**config.mk**
```make
export PLATFORM = asap7
export DESIGN_NAME = divide_flat
export DESIGN_NICKNAME = d
export VERILOG_FILES = /design/src/rtl/divide_if.sv /design/src/rtl/divide.sv /design/src/flat_wrapper.sv
export SDC_FILE = /design/constraint.sdc
export NUM_CORES = 1
export LEC_CHECK = 0
export BUFFER_PORTS_ARGS = -buffer_cell BUFx2_ASAP7_75t_R
export CORE_ASPECT_RATIO = 1.2
export CORE_MARGIN = 1.5
export CORE_UTILIZATION = 35
export CORNER = TC
export DETAILED_ROUTE_END_ITERATION = 6
export GPL_ROUTABILITY_DRIVEN = 0
export PLACE_DENSITY = 0.66
export SLEW_MARGIN = 5
export SYNTH_ARGS = -nofsm -noshare
export SYNTH_HDL_FRONTEND = slang
export SYNTH_SLANG_ARGS = --single-unit
```
**constraint.sdc**
```tcl
# times in ps, capacitances in fF
create_clock -name clk -period 391 [get_ports clk]
set_clock_uncertainty 20 [all_clocks]
set_input_delay 19.55 -clock clk [delete_from_list [all_inputs] [get_ports clk]]
set_output_delay 19.55 -clock clk [all_outputs]
set_load 2 [all_outputs]
```
**src/rtl/divide_if.sv**
```systemverilog
// Handshake and operand/result bundle for the divide block.
// The master drives the request and the slave returns results.
interface divide_if #(
  parameter int unsigned N = 8
) ();
  logic           start;
  logic [2*N-1:0] c;
  logic [N-1:0]   b;
  logic [2*N-1:0] q;
  logic [N-1:0]   r;
  logic           busy;
  logic           done;
  logic           div_zero;

  modport master (
    output start, c, b,
    input  q, r, busy, done, div_zero
  );

  modport slave (
    input  start, c, b,
    output q, r, busy, done, div_zero
  );
endinterface

```
**src/rtl/divide.sv**
```systemverilog
// Sequential unsigned restoring divider: 2N-bit dividend by N-bit divisor,
// one quotient bit per cycle, MSB first, with divide-by-zero detection.
module divide #(
  parameter int unsigned N = 8
) (
  input logic     clk,
  input logic     rst_n,
  divide_if.slave bus
);

  localparam int unsigned CW = $clog2(2 * N);
  localparam logic [CW-1:0] LastCnt = CW'(2 * N - 1);

  typedef enum logic [1:0] {StIdle, StRun, StDone} state_e;

  state_e         state;
  logic [CW-1:0]  cnt;
  logic [2*N-1:0] dvd;
  logic [2*N-1:0] quo;
  logic [N:0]     rem;
  logic [N-1:0]   dvs;
  logic           zero_pend;

  logic [N:0]     shifted;
  logic [N:0]     diff;
  logic           fits;
  logic [N:0]     rem_nxt;
  logic [2*N-1:0] quo_nxt;

  // One restoring step: bring in the next dividend bit, keep the difference if it fits.
  always_comb begin
    shifted = {rem[N-1:0], dvd[2*N-1]};
    diff    = shifted - {1'b0, dvs};
    fits    = (shifted >= {1'b0, dvs});
    rem_nxt = fits ? diff : shifted;
    quo_nxt = {quo[2*N-2:0], fits};
  end

  always_ff @(posedge clk or negedge rst_n) begin
    if (!rst_n) begin
      state        <= StIdle;
      cnt          <= '0;
      dvd          <= '0;
      quo          <= '0;
      rem          <= '0;
      dvs          <= '0;
      zero_pend    <= 1'b0;
      bus.q        <= '0;
      bus.r        <= '0;
      bus.busy     <= 1'b0;
      bus.done     <= 1'b0;
      bus.div_zero <= 1'b0;
    end else begin
      bus.done <= 1'b0;
      case (state)
        StIdle, StDone: begin
          if (bus.start) begin
            dvd          <= bus.c;
            dvs          <= bus.b;
            cnt          <= '0;
            rem          <= '0;
            quo          <= '0;
            zero_pend    <= (bus.b == '0);
            bus.busy     <= (bus.b != '0);
            bus.div_zero <= 1'b0;
            state        <= StRun;
          end else begin
            state <= StIdle;
          end
        end
        StRun: begin
          if (zero_pend) begin
            // Divide by zero finishes on the first edge without iterating.
            zero_pend    <= 1'b0;
            bus.q        <= '1;
            bus.r        <= dvd[N-1:0];
            bus.div_zero <= 1'b1;
            bus.done     <= 1'b1;
            state        <= StDone;
          end else begin
            dvd <= dvd << 1;
            rem <= rem_nxt;
            quo <= quo_nxt;
            cnt <= cnt + 1'b1;
            if (cnt == LastCnt) begin
              bus.q    <= quo_nxt;
              bus.r    <= rem_nxt[N-1:0];
              bus.done <= 1'b1;
              bus.busy <= 1'b0;
              state    <= StDone;
            end
          end
        end
        default: state <= StIdle;
      endcase
    end
  end

endmodule

```
**src/flat_wrapper.sv**
```systemverilog
// flat-port wrapper written by rule: the top's interface ports become plain ports
module divide_flat 
#(
  parameter int unsigned N = 8
)
  (clk, rst_n, bus_start, bus_c, bus_b, bus_q, bus_r, bus_busy, bus_done, bus_div_zero);
  divide_if #(.N(N)) bus_i ();
  input logic clk;
  input logic rst_n;
  input wire logic [$bits(bus_i.start)-1:0] bus_start;
  input wire logic [$bits(bus_i.c)-1:0] bus_c;
  input wire logic [$bits(bus_i.b)-1:0] bus_b;
  output wire logic [$bits(bus_i.q)-1:0] bus_q;
  output wire logic [$bits(bus_i.r)-1:0] bus_r;
  output wire logic [$bits(bus_i.busy)-1:0] bus_busy;
  output wire logic [$bits(bus_i.done)-1:0] bus_done;
  output wire logic [$bits(bus_i.div_zero)-1:0] bus_div_zero;
  assign bus_i.start = bus_start;
  assign bus_i.c = bus_c;
  assign bus_i.b = bus_b;
  assign bus_q = bus_i.q;
  assign bus_r = bus_i.r;
  assign bus_busy = bus_i.busy;
  assign bus_done = bus_i.done;
  assign bus_div_zero = bus_i.div_zero;
  divide #(.N(N)) u_core (.clk(clk), .rst_n(rst_n), .bus(bus_i));
endmodule
```
==> results of run 1 <==
## state kept, by name, indices dropped and copies added, names as in the netlist
register	count
u_core.dvs	8
u_core.cnt	4
u_core.bus.q	16
u_core.state	2
u_core.dvd	16
u_core.bus.div_zero	1
u_core.quo	15
u_core.bus.busy	1
u_core.zero_pend	1
u_core.bus.done	1
u_core.rem	8
u_core.bus.r	8
## power groups by stage
stage | registers (mW) | clock network, mW | logic, mW
3_5_place_dp | 0.535 | 0 | 0.867
6_report | 0.526 | 0.150 | 0.894
5_1_grt | 0.536 | 0.161 | 0.938
3_3_place_gp | 0.533 | 0 | 0.858
2_1_floorplan | 0.516 | 0 | 0.743
4_1_cts | 0.527 | 0.151 | 0.895
## kinds of logic (layout without fill, tap and decap cells)
kind of cell	count (synthesis)	count (layout)	synth area share [%]
flip-flops	81	81	49.4
AO/OA/AOI/OAI	135	135	25.7
AND/OR/NAND/NOR	103	103	14.8
XOR/XNOR	13	13	3.45
other	1	81	0.0704
buffers and inverters	71	201	5.98
adder cells (fa/ha/maj)	2	2	0.539
## metrics by stage
step	area, sq um	power, mW	util (%)
2_1_floorplan	65.7	1.26	-
3_5_place_dp	72.2	1.40	41.5
3_3_place_gp	72.2	1.39	41.5
6_report	79.3	1.57	45.6
4_1_cts	79.3	1.57	45.6
5_1_grt	79.3	1.63	45.6
## metal layers
layer / up-vias / GRT usage [%]
M1: 1717 / -
M2: 2563 / 13.9
M3: 205 / 13.0
M4: 36 / 1.84
M5: 0 / 2.06
M6: 0 / 0
M7: - / 0
## Yosys cell counts, types with 12 or more instances
cell type,instances,area (sq um)
AND2x2,16,1.40
AND3x1,18,1.57
AO21x1,23,2.01
AOI21x1,22,2.57
AOI22x1,12,1.75
BUFx2,21,1.53
DFFASRHQNx1,81,30.7
INVx1,50,2.19
NAND2x1,31,2.71
OA211x2,17,1.98
OA21x2,16,1.63
OAI21x1,20,2.33
OR3x1,20,1.75
## cells in the final DEF, fill, tap and decap left out, types with 11 or more instances in the layout
| master | netlist | layout |
|---|---|---|
| BUFx3 | 0 | 11 |
| NAND2x1 | 31 | 31 |
| OAI21x1 | 20 | 20 |
| OA21x2 | 16 | 16 |
| AND2x2 | 16 | 16 |
| DFFASRHQNx1 | 81 | 81 |
| AO21x1 | 23 | 23 |
| TIEHIx1 | 1 | 81 |
| OR3x1 | 20 | 20 |
| AOI22x1 | 12 | 12 |
| AND3x1 | 18 | 18 |
| OA211x2 | 17 | 17 |
| INVx1 | 50 | 50 |
| BUFx2 | 21 | 124 |
| AOI21x1 | 22 | 22 |
## final cells by class
type                       count  share of cell area (%)
clock buffer                  10                    1.25
sequential                    81                    38.7
tie                           81                    4.47
tap                          106                    3.90
clock inverter                 6                    1.30
multi-input combinational    253                    34.9
inverter                      50                    2.76
timing repair buffer         135                    12.7
## path summary, 6_finish.rpt
kind / to / cells after the start / slack [ps]
min reg2reg: u_core.quo[9] / 1 / 36
min: u_core.dvd[11] / 6 / 4
max in group asynchronous: u_core.bus.q[8] / 6 / 267
max reg2reg: u_core.rem[4] / 10 / 19
min in group asynchronous: u_core.cnt[0] / 6 / 13
max: u_core.rem[4] / 10 / 19
## what timing repair did
| item | 4_1_cts | 5_1_grt |
|---|---|---|
| setup buffers | 0 | 0 |
| hold endpoints to repair | 63 | 1 |
| setup endpoints to repair | 0 | 0 |
| hold buffers | 69 | 1 |
## worst max-delay path, cell delays in order (launching register included)
cell and delay [ps]:
DFFASRHQNx1 64, INVx1 19, AND2x2 25, FAx1 28, OR2x2 34, AO221x1 38, AND2x2 26, XNOR2x2 27
OA21x2 23, XNOR2x1 23, AO32x1 27
==> Implementation_results.wiki, run 1 <==
{| class="wikitable"
! Metric !! Value
|-
| Run status || finished clean
|-
| Starting density of the core || between 30 and 40%
|-
| Total DRC errors in the routed layout || 0
|-
| Rel. slew slack || 49.2%
|-
| Leakage power summed over all cells || slightly above 50 nW
|-
| Number of antenna diodes || 0
|-
| Required time at the endpoint of the critical path || about 420 ps
|-
| Sequential cell area || 30.7 sq um
|-
| Portion of the post-synthesis area used by sequential elements || 49.4%
|-
| Clock-pin slew of the registers on the worst-case setup and hold paths || 29 ps
|-
| Kind of end point of the critical path || flop
|-
| Fraction of layout instances using a drive strength above 1 || 36.2%
|-
| Min-delay worst type || primary input to flop
|-
| Start-to-end type of the worst setup path || flop to flop
|-
| Synthesized area per cell || ~0.15 sq um
|-
| Number of different library cells in the post-synthesis netlist || 33
|-
| Highest layer used for signal routing || M5
|-
| Vias || 4521
|-
| Power per standard cell area || 19800 nW/um^2
|-
| Number of instances in the synthesized netlist || 406
|-
| Flop pwr share || 33.5%
|-
| Async set-or-reset flop fraction in the synthesized netlist || 100%
|-
| PnR worst setup slack || 18.7 ps
|-
| Wire length on M3 || about 670 um
|-
| Number of buffers created by CTS || 9
|-
| CTS tree || built
|-
| Total negative slack || 0 ps
|-
| Fraction of the cycle the final worst path needs || 95.2%
|-
| Setup repair after global routing missed its margin || false
|-
| CP startpoint kind || flop
|-
| Area growth syn-to-layout || 27.6%
|-
| M4 Wirelength || a little over 90 um
|-
| Maximum VDD drop || 3750 uV
|-
| Number of maximum-capacitance constraint violations || 0
|-
| Worst min-delay path startpoint || bus_c[11]
|-
| DRT M2 WL || 514 um
|-
| Peak clock frequency supported by timing || roughly 2.7 GHz
|-
| Pint || 0.893 mW
|-
| Number of sinks handled by clock tree synthesis || 81
|-
| Setup slack at placement || 22.5 ps
|-
| Vias in the first global route || 4402
|-
| Footprint of the multi-input gates || between 20 and 30 sq um
|-
| Final nets || between 600 and 700
|-
| Global route total overflow || 0
|-
| IO Pins || 54
|-
| Insertion delay to the later sink of the worst-skew pair || between 60 and 70 ps
|-
| Critical path data arrival time || 401 ps
|-
| Count of state elements after synthesis || 81
|-
| Largest net degree at the start of global routing || 45
|-
| Clock network fraction of total power || 9.6%
|-
| HPWL Detailed || 949 um
|-
| Hold Worst Slack || 4.27 ps
|-
| Final-report setup violation count || 0
|-
| Level count of the clock H-tree || 3
|-
| Global-route wire length before repair || 2170 um
|-
| Core area || 174 sq um
|-
| Num rows || 53
|-
| Source of the worst register-to-register timing path || u_core.dvs[0]
|-
| Number of buffer cells added on primary ports || 53
|-
| Ys Warns || 1
|-
| Layout fillers || 857
|-
| Die width || 15.2 um
|-
| Avg Vias per Cell || 6.26
|-
| Crit path from || u_core.dvs[0]
|-
| Area of the mapped netlist || 62.2 sq um
|-
| Switching power total || 0.677 mW
|-
| Final hold violations || 0
|-
| Worst-margin pin slew || between 150 and 200 ps
|-
| Slew Limit Fails || 0
|-
| Maximum clock path buffer count || 2
|-
| Switching share of power || 43.1%
|-
| Number of gates given a new drive strength after cts || 0
|-
| Routed wirelength normalized by instance count || 1.83 um
|-
| Count of routing violations after the opening detailed-route iteration || approximately 120
|-
| Final cell count without fillers || approximately 720
|-
| DRT Pass-1 Iters || 3
|-
| Root Buffer || BUFx4
|-
| Part of the power in combinational logic || 56.9%
|-
| Die outline area || 267 sq um
|-
| Routed Antenna Nets || 0
|-
| Global-route usage over all layers || 6.32%
|-
| Period minus WS final || between 300 and 400 ps
|-
| Leading register cell type out of synthesis || DFFASRHQNx1
|-
| # placed instances || 636
|-
| DIE HEIGHT || approximately 18 um
|-
| Total length of routed wires || 1320 um
|-
| CP max FO || 3
|}
No activity file was read; power rests on OpenSTA's default activity.
==> run 2: changes to the inputs <==
Settings changed: CELL_PAD_IN_SITES_DETAIL_PLACEMENT set to 1, CELL_PAD_IN_SITES_GLOBAL_PLACEMENT set to 2, PLACE_DENSITY 0.66 to 0.84.
==> run 2 against run 1 <==
Count of clock-buffer cells in the layout up 4. Via count is 0.71% higher. Clock power decreased by 7%. Non-clock buffer count is 2 lower. Combinational power barely moved. Core utilization is 0.44 points lower. Final cell count decreased by 0.55%. Critical path depth stayed put. First-iteration DRC count is 33% lower. Wire length grew 5.5%. Critical path type unchanged. Largest cell class unchanged. Largest power group unchanged.
==> Implementation_results.wiki, run 2 (synthesis results as in run 1) <==
{| class="wikitable"
! Metric !! Value
|-
| CP max FO || 3 (unchanged)
|-
| Fraction of layout instances using a drive strength above 1 || 35.8% (-0.42 points)
|-
| Layer with the highest usage after global routing || M3
|-
| Routed Antenna Nets || 0 (unchanged)
|-
| Dominant cell type by count on the critical path || AND2x2
|-
| Number of gates given a new drive strength after cts || 0 (unchanged)
|-
| Count of routing violations after the opening detailed-route iteration || 83 (-33%)
|-
| Worst min-delay path startpoint || bus_b[6]
|-
| Post-CTS setup buffer count || 0 (unchanged)
|-
| Depth of the worst register-to-register path || 10 (unchanged)
|-
| Category of cells accounting for the largest share of critical-path delay || compound AO/OA/AOI/OAI gates
|-
| DIE HEIGHT || 17.6 um (unchanged)
|-
| Number of sinks handled by clock tree synthesis || 81 (unchanged)
|-
| Leakage power summed over all cells || 50.6 nW (-0.74%)
|-
| Worst path bufs/invs || 1 (unchanged)
|-
| Core area || 174 sq um (unchanged)
|-
| Largest net degree at the start of global routing || 47 (+4.4%)
|-
| Die outline area || 267 sq um (unchanged)
|-
| Final instance area || 78.6 sq um (-0.96%)
|-
| Cts hold-fix bufs || 68 (-1.4%)
|-
| Final-report setup violation count || 0 (unchanged)
|-
| CP startpoint kind || flop
|-
| Fraction of M3 tracks used by global routing || 14.6% (+1.6 points)
|-
| M4 Wirelength || 93 um (+1.1%)
|-
| Commonest cells after routing, fill and taps aside || BUFx2, DFFASRHQNx1, TIEHIx1
|-
| Source of the worst register-to-register timing path || u_core.dvs[0]
|-
| Fraction of M4 tracks used by global routing || 1.64% (-0.19 points)
|-
| DRT Pass-1 Iters || 4 (+1)
|-
| IO Pins || 54 (unchanged)
|-
| Area growth syn-to-layout || 26.4%
|-
| Wire length on M3 || 757 um (+13%)
|-
| Rel. slew slack || 48.8% (-0.40 points)
|-
| Final nets || 637 (-0.31%)
|-
| Layout fillers || 1139 (+33%)
|-
| Slew Limit Fails || 0 (unchanged)
|-
| Power per standard cell area || 19900 nW/um^2 (+0.47%)
|-
| Period minus WS final || 370 ps (-2.38 ps)
|-
| Worst-margin pin slew || 164 ps (+1.29 ps)
|-
| Maximum clock path buffer count || 2 (unchanged)
|-
| Clock-pin slew of the registers on the worst-case setup and hold paths || 22 ps (-6 ps)
|-
| Max incr delay on CP || 64 ps (about the same)
|-
| Post-detailed-placement cell area || 72.2 sq um (unchanged)
|-
| Global route total overflow || 0 (unchanged)
|-
| Instance count along the most critical hold path || 5 (-1)
|-
| Final hold violations || 0 (unchanged)
|-
| Maximum VDD drop || 4600 uV (+23%)
|-
| HPWL Detailed || 997 um (+5.0%)
|-
| DRT M2 WL || 502 um (-2.3%)
|-
| Reg2reg setup slack || 21 ps (+2 ps)
|-
| Footprint of the multi-input gates || 27.7 sq um (unchanged)
|-
| Global-route usage over all layers || 6.53% (+0.21 points)
|-
| Min-delay worst type || primary input to flop
|-
| Required time at the endpoint of the critical path || 416 ps (-3 ps)
|-
| Destination of the worst hold path || u_core.zero_pend
|-
| Number of antenna diodes || 0 (unchanged)
|-
| Avg Vias per Cell || 6.34 (+1.3%)
|-
| Registers with the highest flip-flop counts || u_core.bus.q (16), u_core.dvd (16), u_core.quo (15)
|-
| Number of buffer cells added on primary ports || 53 (unchanged)
|-
| M2 usage || 13.0% (-0.94 points)
|-
| Start-to-end type of the worst setup path || flop to flop
|-
| Number of maximum-capacitance constraint violations || 0 (unchanged)
|-
| Fraction of the cycle the final worst path needs || 94.6% (-0.61 points)
|-
| Setup repair after global routing missed its margin || false
|-
| Number of buffers created by CTS || 9 (unchanged)
|-
| Global-route wire length before repair || 2230 um (+2.6%)
|-
| Level count of the clock H-tree || 3 (unchanged)
|-
| Total DRC errors in the routed layout || 0 (unchanged)
|-
| Root Buffer || BUFx4
|-
| Routed wirelength normalized by instance count || 1.94 um (+6.1%)
|-
| Total length of routed wires || 1400 um (+5.5%)
|-
| Run status || finished clean
|-
| Critical path data arrival time || 395 ps (-6 ps)
|-
| Reg2reg end || u_core.rem[4]
|-
| Slowest CP cell || DFFASRHQNx1
|-
| Most common library cell in the layout ignoring fill and taps || BUFx2
|-
| Kind of end point of the critical path || flop
|-
| CTS tree || built
|-
| Cell chain of the critical path || INVx1, AND2x2, FAx1, OR2x2, AO221x1, AND2x2, XNOR2x2, OA21x2, XNOR2x1, AO32x1
|-
| Peak clock frequency supported by timing || 2.70 GHz (+0.64%)
|-
| Die width || 15.2 um (unchanged)
|-
| Total negative slack || 0 ps (unchanged)
|-
| Num rows || 53 (unchanged)
|-
| Vias || 4553 (+0.71%)
|-
| Vias in the first global route || 4558 (+3.5%)
|-
| Sequential cell area || 30.7 sq um (unchanged)
|-
| Starting density of the core || 35.8% (unchanged)
|-
| Insertion delay to the later sink of the worst-skew pair || 63 ps (-3 ps)
|}
[run 2: area by class of cell]
cell class,count,share of cell area (%)
Clock buffer,14,1.80
Tie cell,81,4.51
Sequential cell,81,39.1
Inverter,50,2.78
Multi-Input combinational cell,253,35.3
Tap cell,106,3.93
Timing Repair Buffer,133,12.6
[run 2: worst max path at each step]
stage	start	cells past startpoint	end	slack, ps
after CTS	u_core.dvs[0]	10	u_core.rem[4]	25
final	u_core.dvs[0]	10	u_core.rem[4]	21
after global routing	u_core.dvs[0]	10	u_core.rem[4]	11
after floorplan	u_core.dvs[0]	10	u_core.rem[4]	25
after detailed placement	u_core.dvs[0]	10	u_core.rem[4]	25
after global placement	u_core.dvs[0]	10	u_core.rem[4]	30
[run 2: tightest hold or removal path, delay by kind of cell]
kind	cells	cell delay, ps
AO/OA/AOI/OAI	2	36
buffers and inverters	2	30
AND/OR/NAND/NOR	1	17
[run 2: metal layers]
| layer | up-vias | share of wire, % |
|---|---|---|
| M3 | 175 | 54 |
| M5 | 0 | 3.0 |
| M6 | 0 | 0 |
| M4 | 41 | 6.7 |
| M2 | 2626 | 36 |
| M7 | - | 0 |
| M1 | 1711 | - |
[run 2: power breakdown]
| group | internal [mW] | total, mW | switching (mW) |
|---|---|---|---|
| combinational | 0.428 | 0.895 | 0.468 |
| sequential | 0.412 | 0.527 | 0.115 |
| clock | 0.0621 | 0.140 | 0.0781 |
| total | 0.902 | 1.56 | 0.661 |
[run 2: metrics by stage]
| stage | cells | hold WS (ps) | setup slack [ps] | utilization, % | power [mW] |
|---|---|---|---|---|---|
| 2_1_floorplan | 486 | -21.6 | 25.4 | - | 1.26 |
| 4_1_cts | 718 | 0.772 | 24.8 | 45.2 | 1.57 |
| 3_3_place_gp | 636 | 26.7 | 30.2 | 41.5 | 1.39 |
| 6_report | 718 | 4.77 | 21.1 | 45.2 | 1.56 |
| 3_5_place_dp | 636 | 26.4 | 24.9 | 41.5 | 1.41 |
| 5_1_grt | 718 | 2.36 | 11.2 | 45.2 | 1.63 |
==> run 3: changes to the inputs <==
Settings changed: GPL_TIMING_DRIVEN set to 0.
==> run 3 against run 2 <==
Wire length grew 1.4%. Power grew 1.7%. Register-to-register slack lost 8 ps. Critical path type unchanged. Highest routed layer unchanged. Sequential power is essentially flat. Die area is the same. Count of clock-buffer cells in the layout shrank 1.
==> Implementation_results.wiki, run 3 (synthesis results as in run 1) <==
{| class="wikitable"
! Metric !! Value
|-
| Switching share of power || 42.4% (+0.12 points)
|-
| Depth of the worst register-to-register path || 10 (unchanged)
|-
| CP max FO || 3 (unchanged)
|-
| Post-detailed-placement cell area || 73.2 sq um (+1.4%)
|-
| Category of cells accounting for the largest share of critical-path delay || compound AO/OA/AOI/OAI gates
|-
| Worst min-delay path startpoint || bus_b[6]
|-
| Clock-pin slew of the registers on the worst-case setup and hold paths || 24 ps (+2 ps)
|-
| Worst path bufs/invs || 1 (unchanged)
|-
| Pint || 0.915 mW (+1.5%)
|-
| Switching power total || 0.674 mW (+2.0%)
|-
| Critical path data arrival time || 404 ps (+9 ps)
|-
| Global-route usage over all layers || 6.70% (+0.16 points)
|-
| DRT Pass-1 Iters || 3 (-1)
|-
| Insertion delay to the later sink of the worst-skew pair || 64 ps (about the same)
|-
| Number of antenna diodes || 0 (unchanged)
|-
| Power per standard cell area || 19900 nW/um^2 (about the same)
|-
| Largest net degree at the start of global routing || 36 (-23%)
|-
| Part of the power in combinational logic || 57.6% (+0.3 points)
|-
| Core area || 174 sq um (unchanged)
|-
| Maximum VDD drop || 4030 uV (-12%)
|-
| Flop pwr share || 33.0% (-0.7 points)
|-
| Routed Antenna Nets || 0 (unchanged)
|-
| Slew Limit Fails || 0 (unchanged)
|-
| Vias in the first global route || 4599 (+0.90%)
|-
| Avg Vias per Cell || 6.26 (-1.3%)
|-
| Global route total overflow || 0 (unchanged)
|-
| Setup slack at placement || 5.72 ps (-19.2 ps)
|-
| Reg2reg setup slack || 13 ps (-8 ps)
|-
| Destination of the worst hold path || u_core.zero_pend
|-
| Power, Total || 1.59 mW (+1.7%)
|-
| Min-delay worst type || primary input to flop
|-
| Run status || finished clean
|-
| Commonest cells after routing, fill and taps aside || BUFx2, DFFASRHQNx1, TIEHIx1
|-
| PnR worst setup slack || 13.2 ps (-7.88 ps)
|-
| Fraction of the cycle the final worst path needs || 96.6% (+2.0 points)
|-
| Final cell count without fillers || 731 (+1.8%)
|-
| Global-route wire length before repair || 2260 um (+1.6%)
|-
| Maximum clock path buffer count || 2 (unchanged)
|-
| Fraction of layout instances using a drive strength above 1 || 37.1% (+1.3 points)
|-
| Dominant cell type by count on the critical path || AND2x2
|-
| Reg2reg end || u_core.rem[4]
|-
| Final hold violations || 0 (unchanged)
|-
| Rel. slew slack || 70.8% (+22 points)
|-
| Level count of the clock H-tree || 3 (unchanged)
|-
| Start-to-end type of the worst setup path || flop to flop
|-
| Die outline area || 267 sq um (unchanged)
|-
| # placed instances || 646 (+1.6%)
|-
| CTS tree || built
|-
| Clock network fraction of total power || 9.4% (+0.4 points)
|-
| Worst-margin pin slew || 93.6 ps (-70.2 ps)
|-
| Total length of routed wires || 1420 um (+1.4%)
|-
| Most common library cell in the layout ignoring fill and taps || BUFx2
|-
| Instance count along the most critical hold path || 5 (unchanged)
|-
| CP startpoint kind || flop
|-
| Peak clock frequency supported by timing || 2.65 GHz (-2.1%)
|-
| Layout fillers || 1155 (+1.4%)
|-
| Final-report setup violation count || 0 (unchanged)
|-
| Registers with the highest flip-flop counts || u_core.bus.q (16), u_core.dvd (16), u_core.quo (15)
|-
| Cell chain of the critical path || INVx1, AND2x2, FAx1, AND2x2, AO221x1, AND2x2, XNOR2x2, OA21x2, XNOR2x1, AO32x1
|-
| DIE HEIGHT || 17.6 um (unchanged)
|-
| Number of buffer cells added on primary ports || 52 (-1.9%)
|-
| Routed wirelength normalized by instance count || 1.94 um (-0.37%)
|-
| Final nets || 649 (+1.9%)
|-
| Root Buffer || BUFx4
|-
| Max incr delay on CP || 67 ps (+3 ps)
|-
| HPWL Detailed || 1070 um (+7.1%)
|-
| Number of sinks handled by clock tree synthesis || 81 (unchanged)
|-
| Area growth syn-to-layout || 28.5%
|-
| Count of routing violations after the opening detailed-route iteration || 104 (+25%)
|-
| Kind of end point of the critical path || flop
|-
| Number of buffers created by CTS || 9 (unchanged)
|-
| IO Pins || 54 (unchanged)
|-
| Number of maximum-capacitance constraint violations || 0 (unchanged)
|-
| Leakage power summed over all cells || 52.2 nW (+3.3%)
|-
| Period minus WS final || 378 ps (+7.88 ps)
|-
| Slowest CP cell || DFFASRHQNx1
|-
| Num rows || 53 (unchanged)
|-
| Starting density of the core || 35.8% (unchanged)
|-
| Die width || 15.2 um (unchanged)
|-
| Vias || 4573 (+0.44%)
|-
| Source of the worst register-to-register timing path || u_core.dvs[0]
|-
| Final instance area || 79.9 sq um (+1.7%)
|-
| Required time at the endpoint of the critical path || 417 ps (about the same)
|-
| Total negative slack || 0 ps (unchanged)
|-
| Setup repair after global routing missed its margin || false
|-
| Total DRC errors in the routed layout || 0 (unchanged)
|}
## run 3: cell types whose count changed in the layout (fill, tap and decap cells not counted), sizes merged
cell	before	now
INV	50	52
BUF	147	158
## run 3: worst max path at each step
stage	startpoint	end	slack, ps	cells past startpoint
after global placement	u_core.dvs[0]	u_core.rem[4]	8	10
after CTS	u_core.dvs[0]	u_core.rem[4]	1	10
after floorplan	u_core.dvs[0]	u_core.rem[4]	25	10
final	u_core.dvs[0]	u_core.rem[4]	13	10
after global routing	u_core.dvs[0]	u_core.rem[4]	2	10
after detailed placement	u_core.dvs[0]	u_core.rem[4]	6	10
## run 3: timing repair
item | 4_1_cts | 5_1_grt
endpoints found under the setup margin | 0 | 3
hold buffers | 69 | 0
resized for setup | 0 | 0
setup buffers | 0 | 1
hold endpoints to repair | 106 | 0
## run 3: per-stage QoR
stage / util [%] / hold WS, ps
2_1_floorplan: - / -21.6
3_5_place_dp: 42.1 / 4.50
5_1_grt: 46.0 / 0.783
3_3_place_gp: 41.7 / 26.7
4_1_cts: 45.9 / 0.280
6_report: 46.0 / 1.75
## run 3: layout make-up
class | count | area [sq um] | share of cell area (%)
Buffer | 21 | 1.53 | 1.92
Inverter | 50 | 2.19 | 2.74
Tie cell | 81 | 3.54 | 4.43
Timing Repair Buffer | 124 | 9.56 | 12.0
Clock buffer | 13 | 1.44 | 1.81
Sequential cell | 81 | 30.7 | 38.4
Clock inverter | 2 | 0.146 | 0.182
Multi-Input combinational cell | 253 | 27.7 | 34.7
Tap cell | 106 | 3.09 | 3.87
## run 3: routing by layer
| metal | track usage [%] | wire length, um |
|---|---|---|
| M7 | 0 | 0 |
| M6 | 0 | 0 |
| M5 | 2.47 | 45 |
| M4 | 1.27 | 89 |
| M3 | 14.8 | 753 |
| M2 | 13.9 | 526 |
## run 3: worst reg2reg max path: stages (launching register included)
cell,delay [ps]
DFFASRHQNx1,67
INVx1,22
AND2x2,25
FAx1,27
AND2x2,31
AO221x1,40
AND2x2,26
XNOR2x2,28
OA21x2,23
XNOR2x1,24
AO32x1,27
## run 3: power by group through the flow
stage / sequential (mW) / combinational, mW / clock, mW
3_5_place_dp: 0.534 / 0.892 / 0
6_report: 0.525 / 0.916 / 0.149
5_1_grt: 0.534 / 0.964 / 0.160
2_1_floorplan: 0.516 / 0.743 / 0
4_1_cts: 0.526 / 0.920 / 0.152
3_3_place_gp: 0.531 / 0.877 / 0
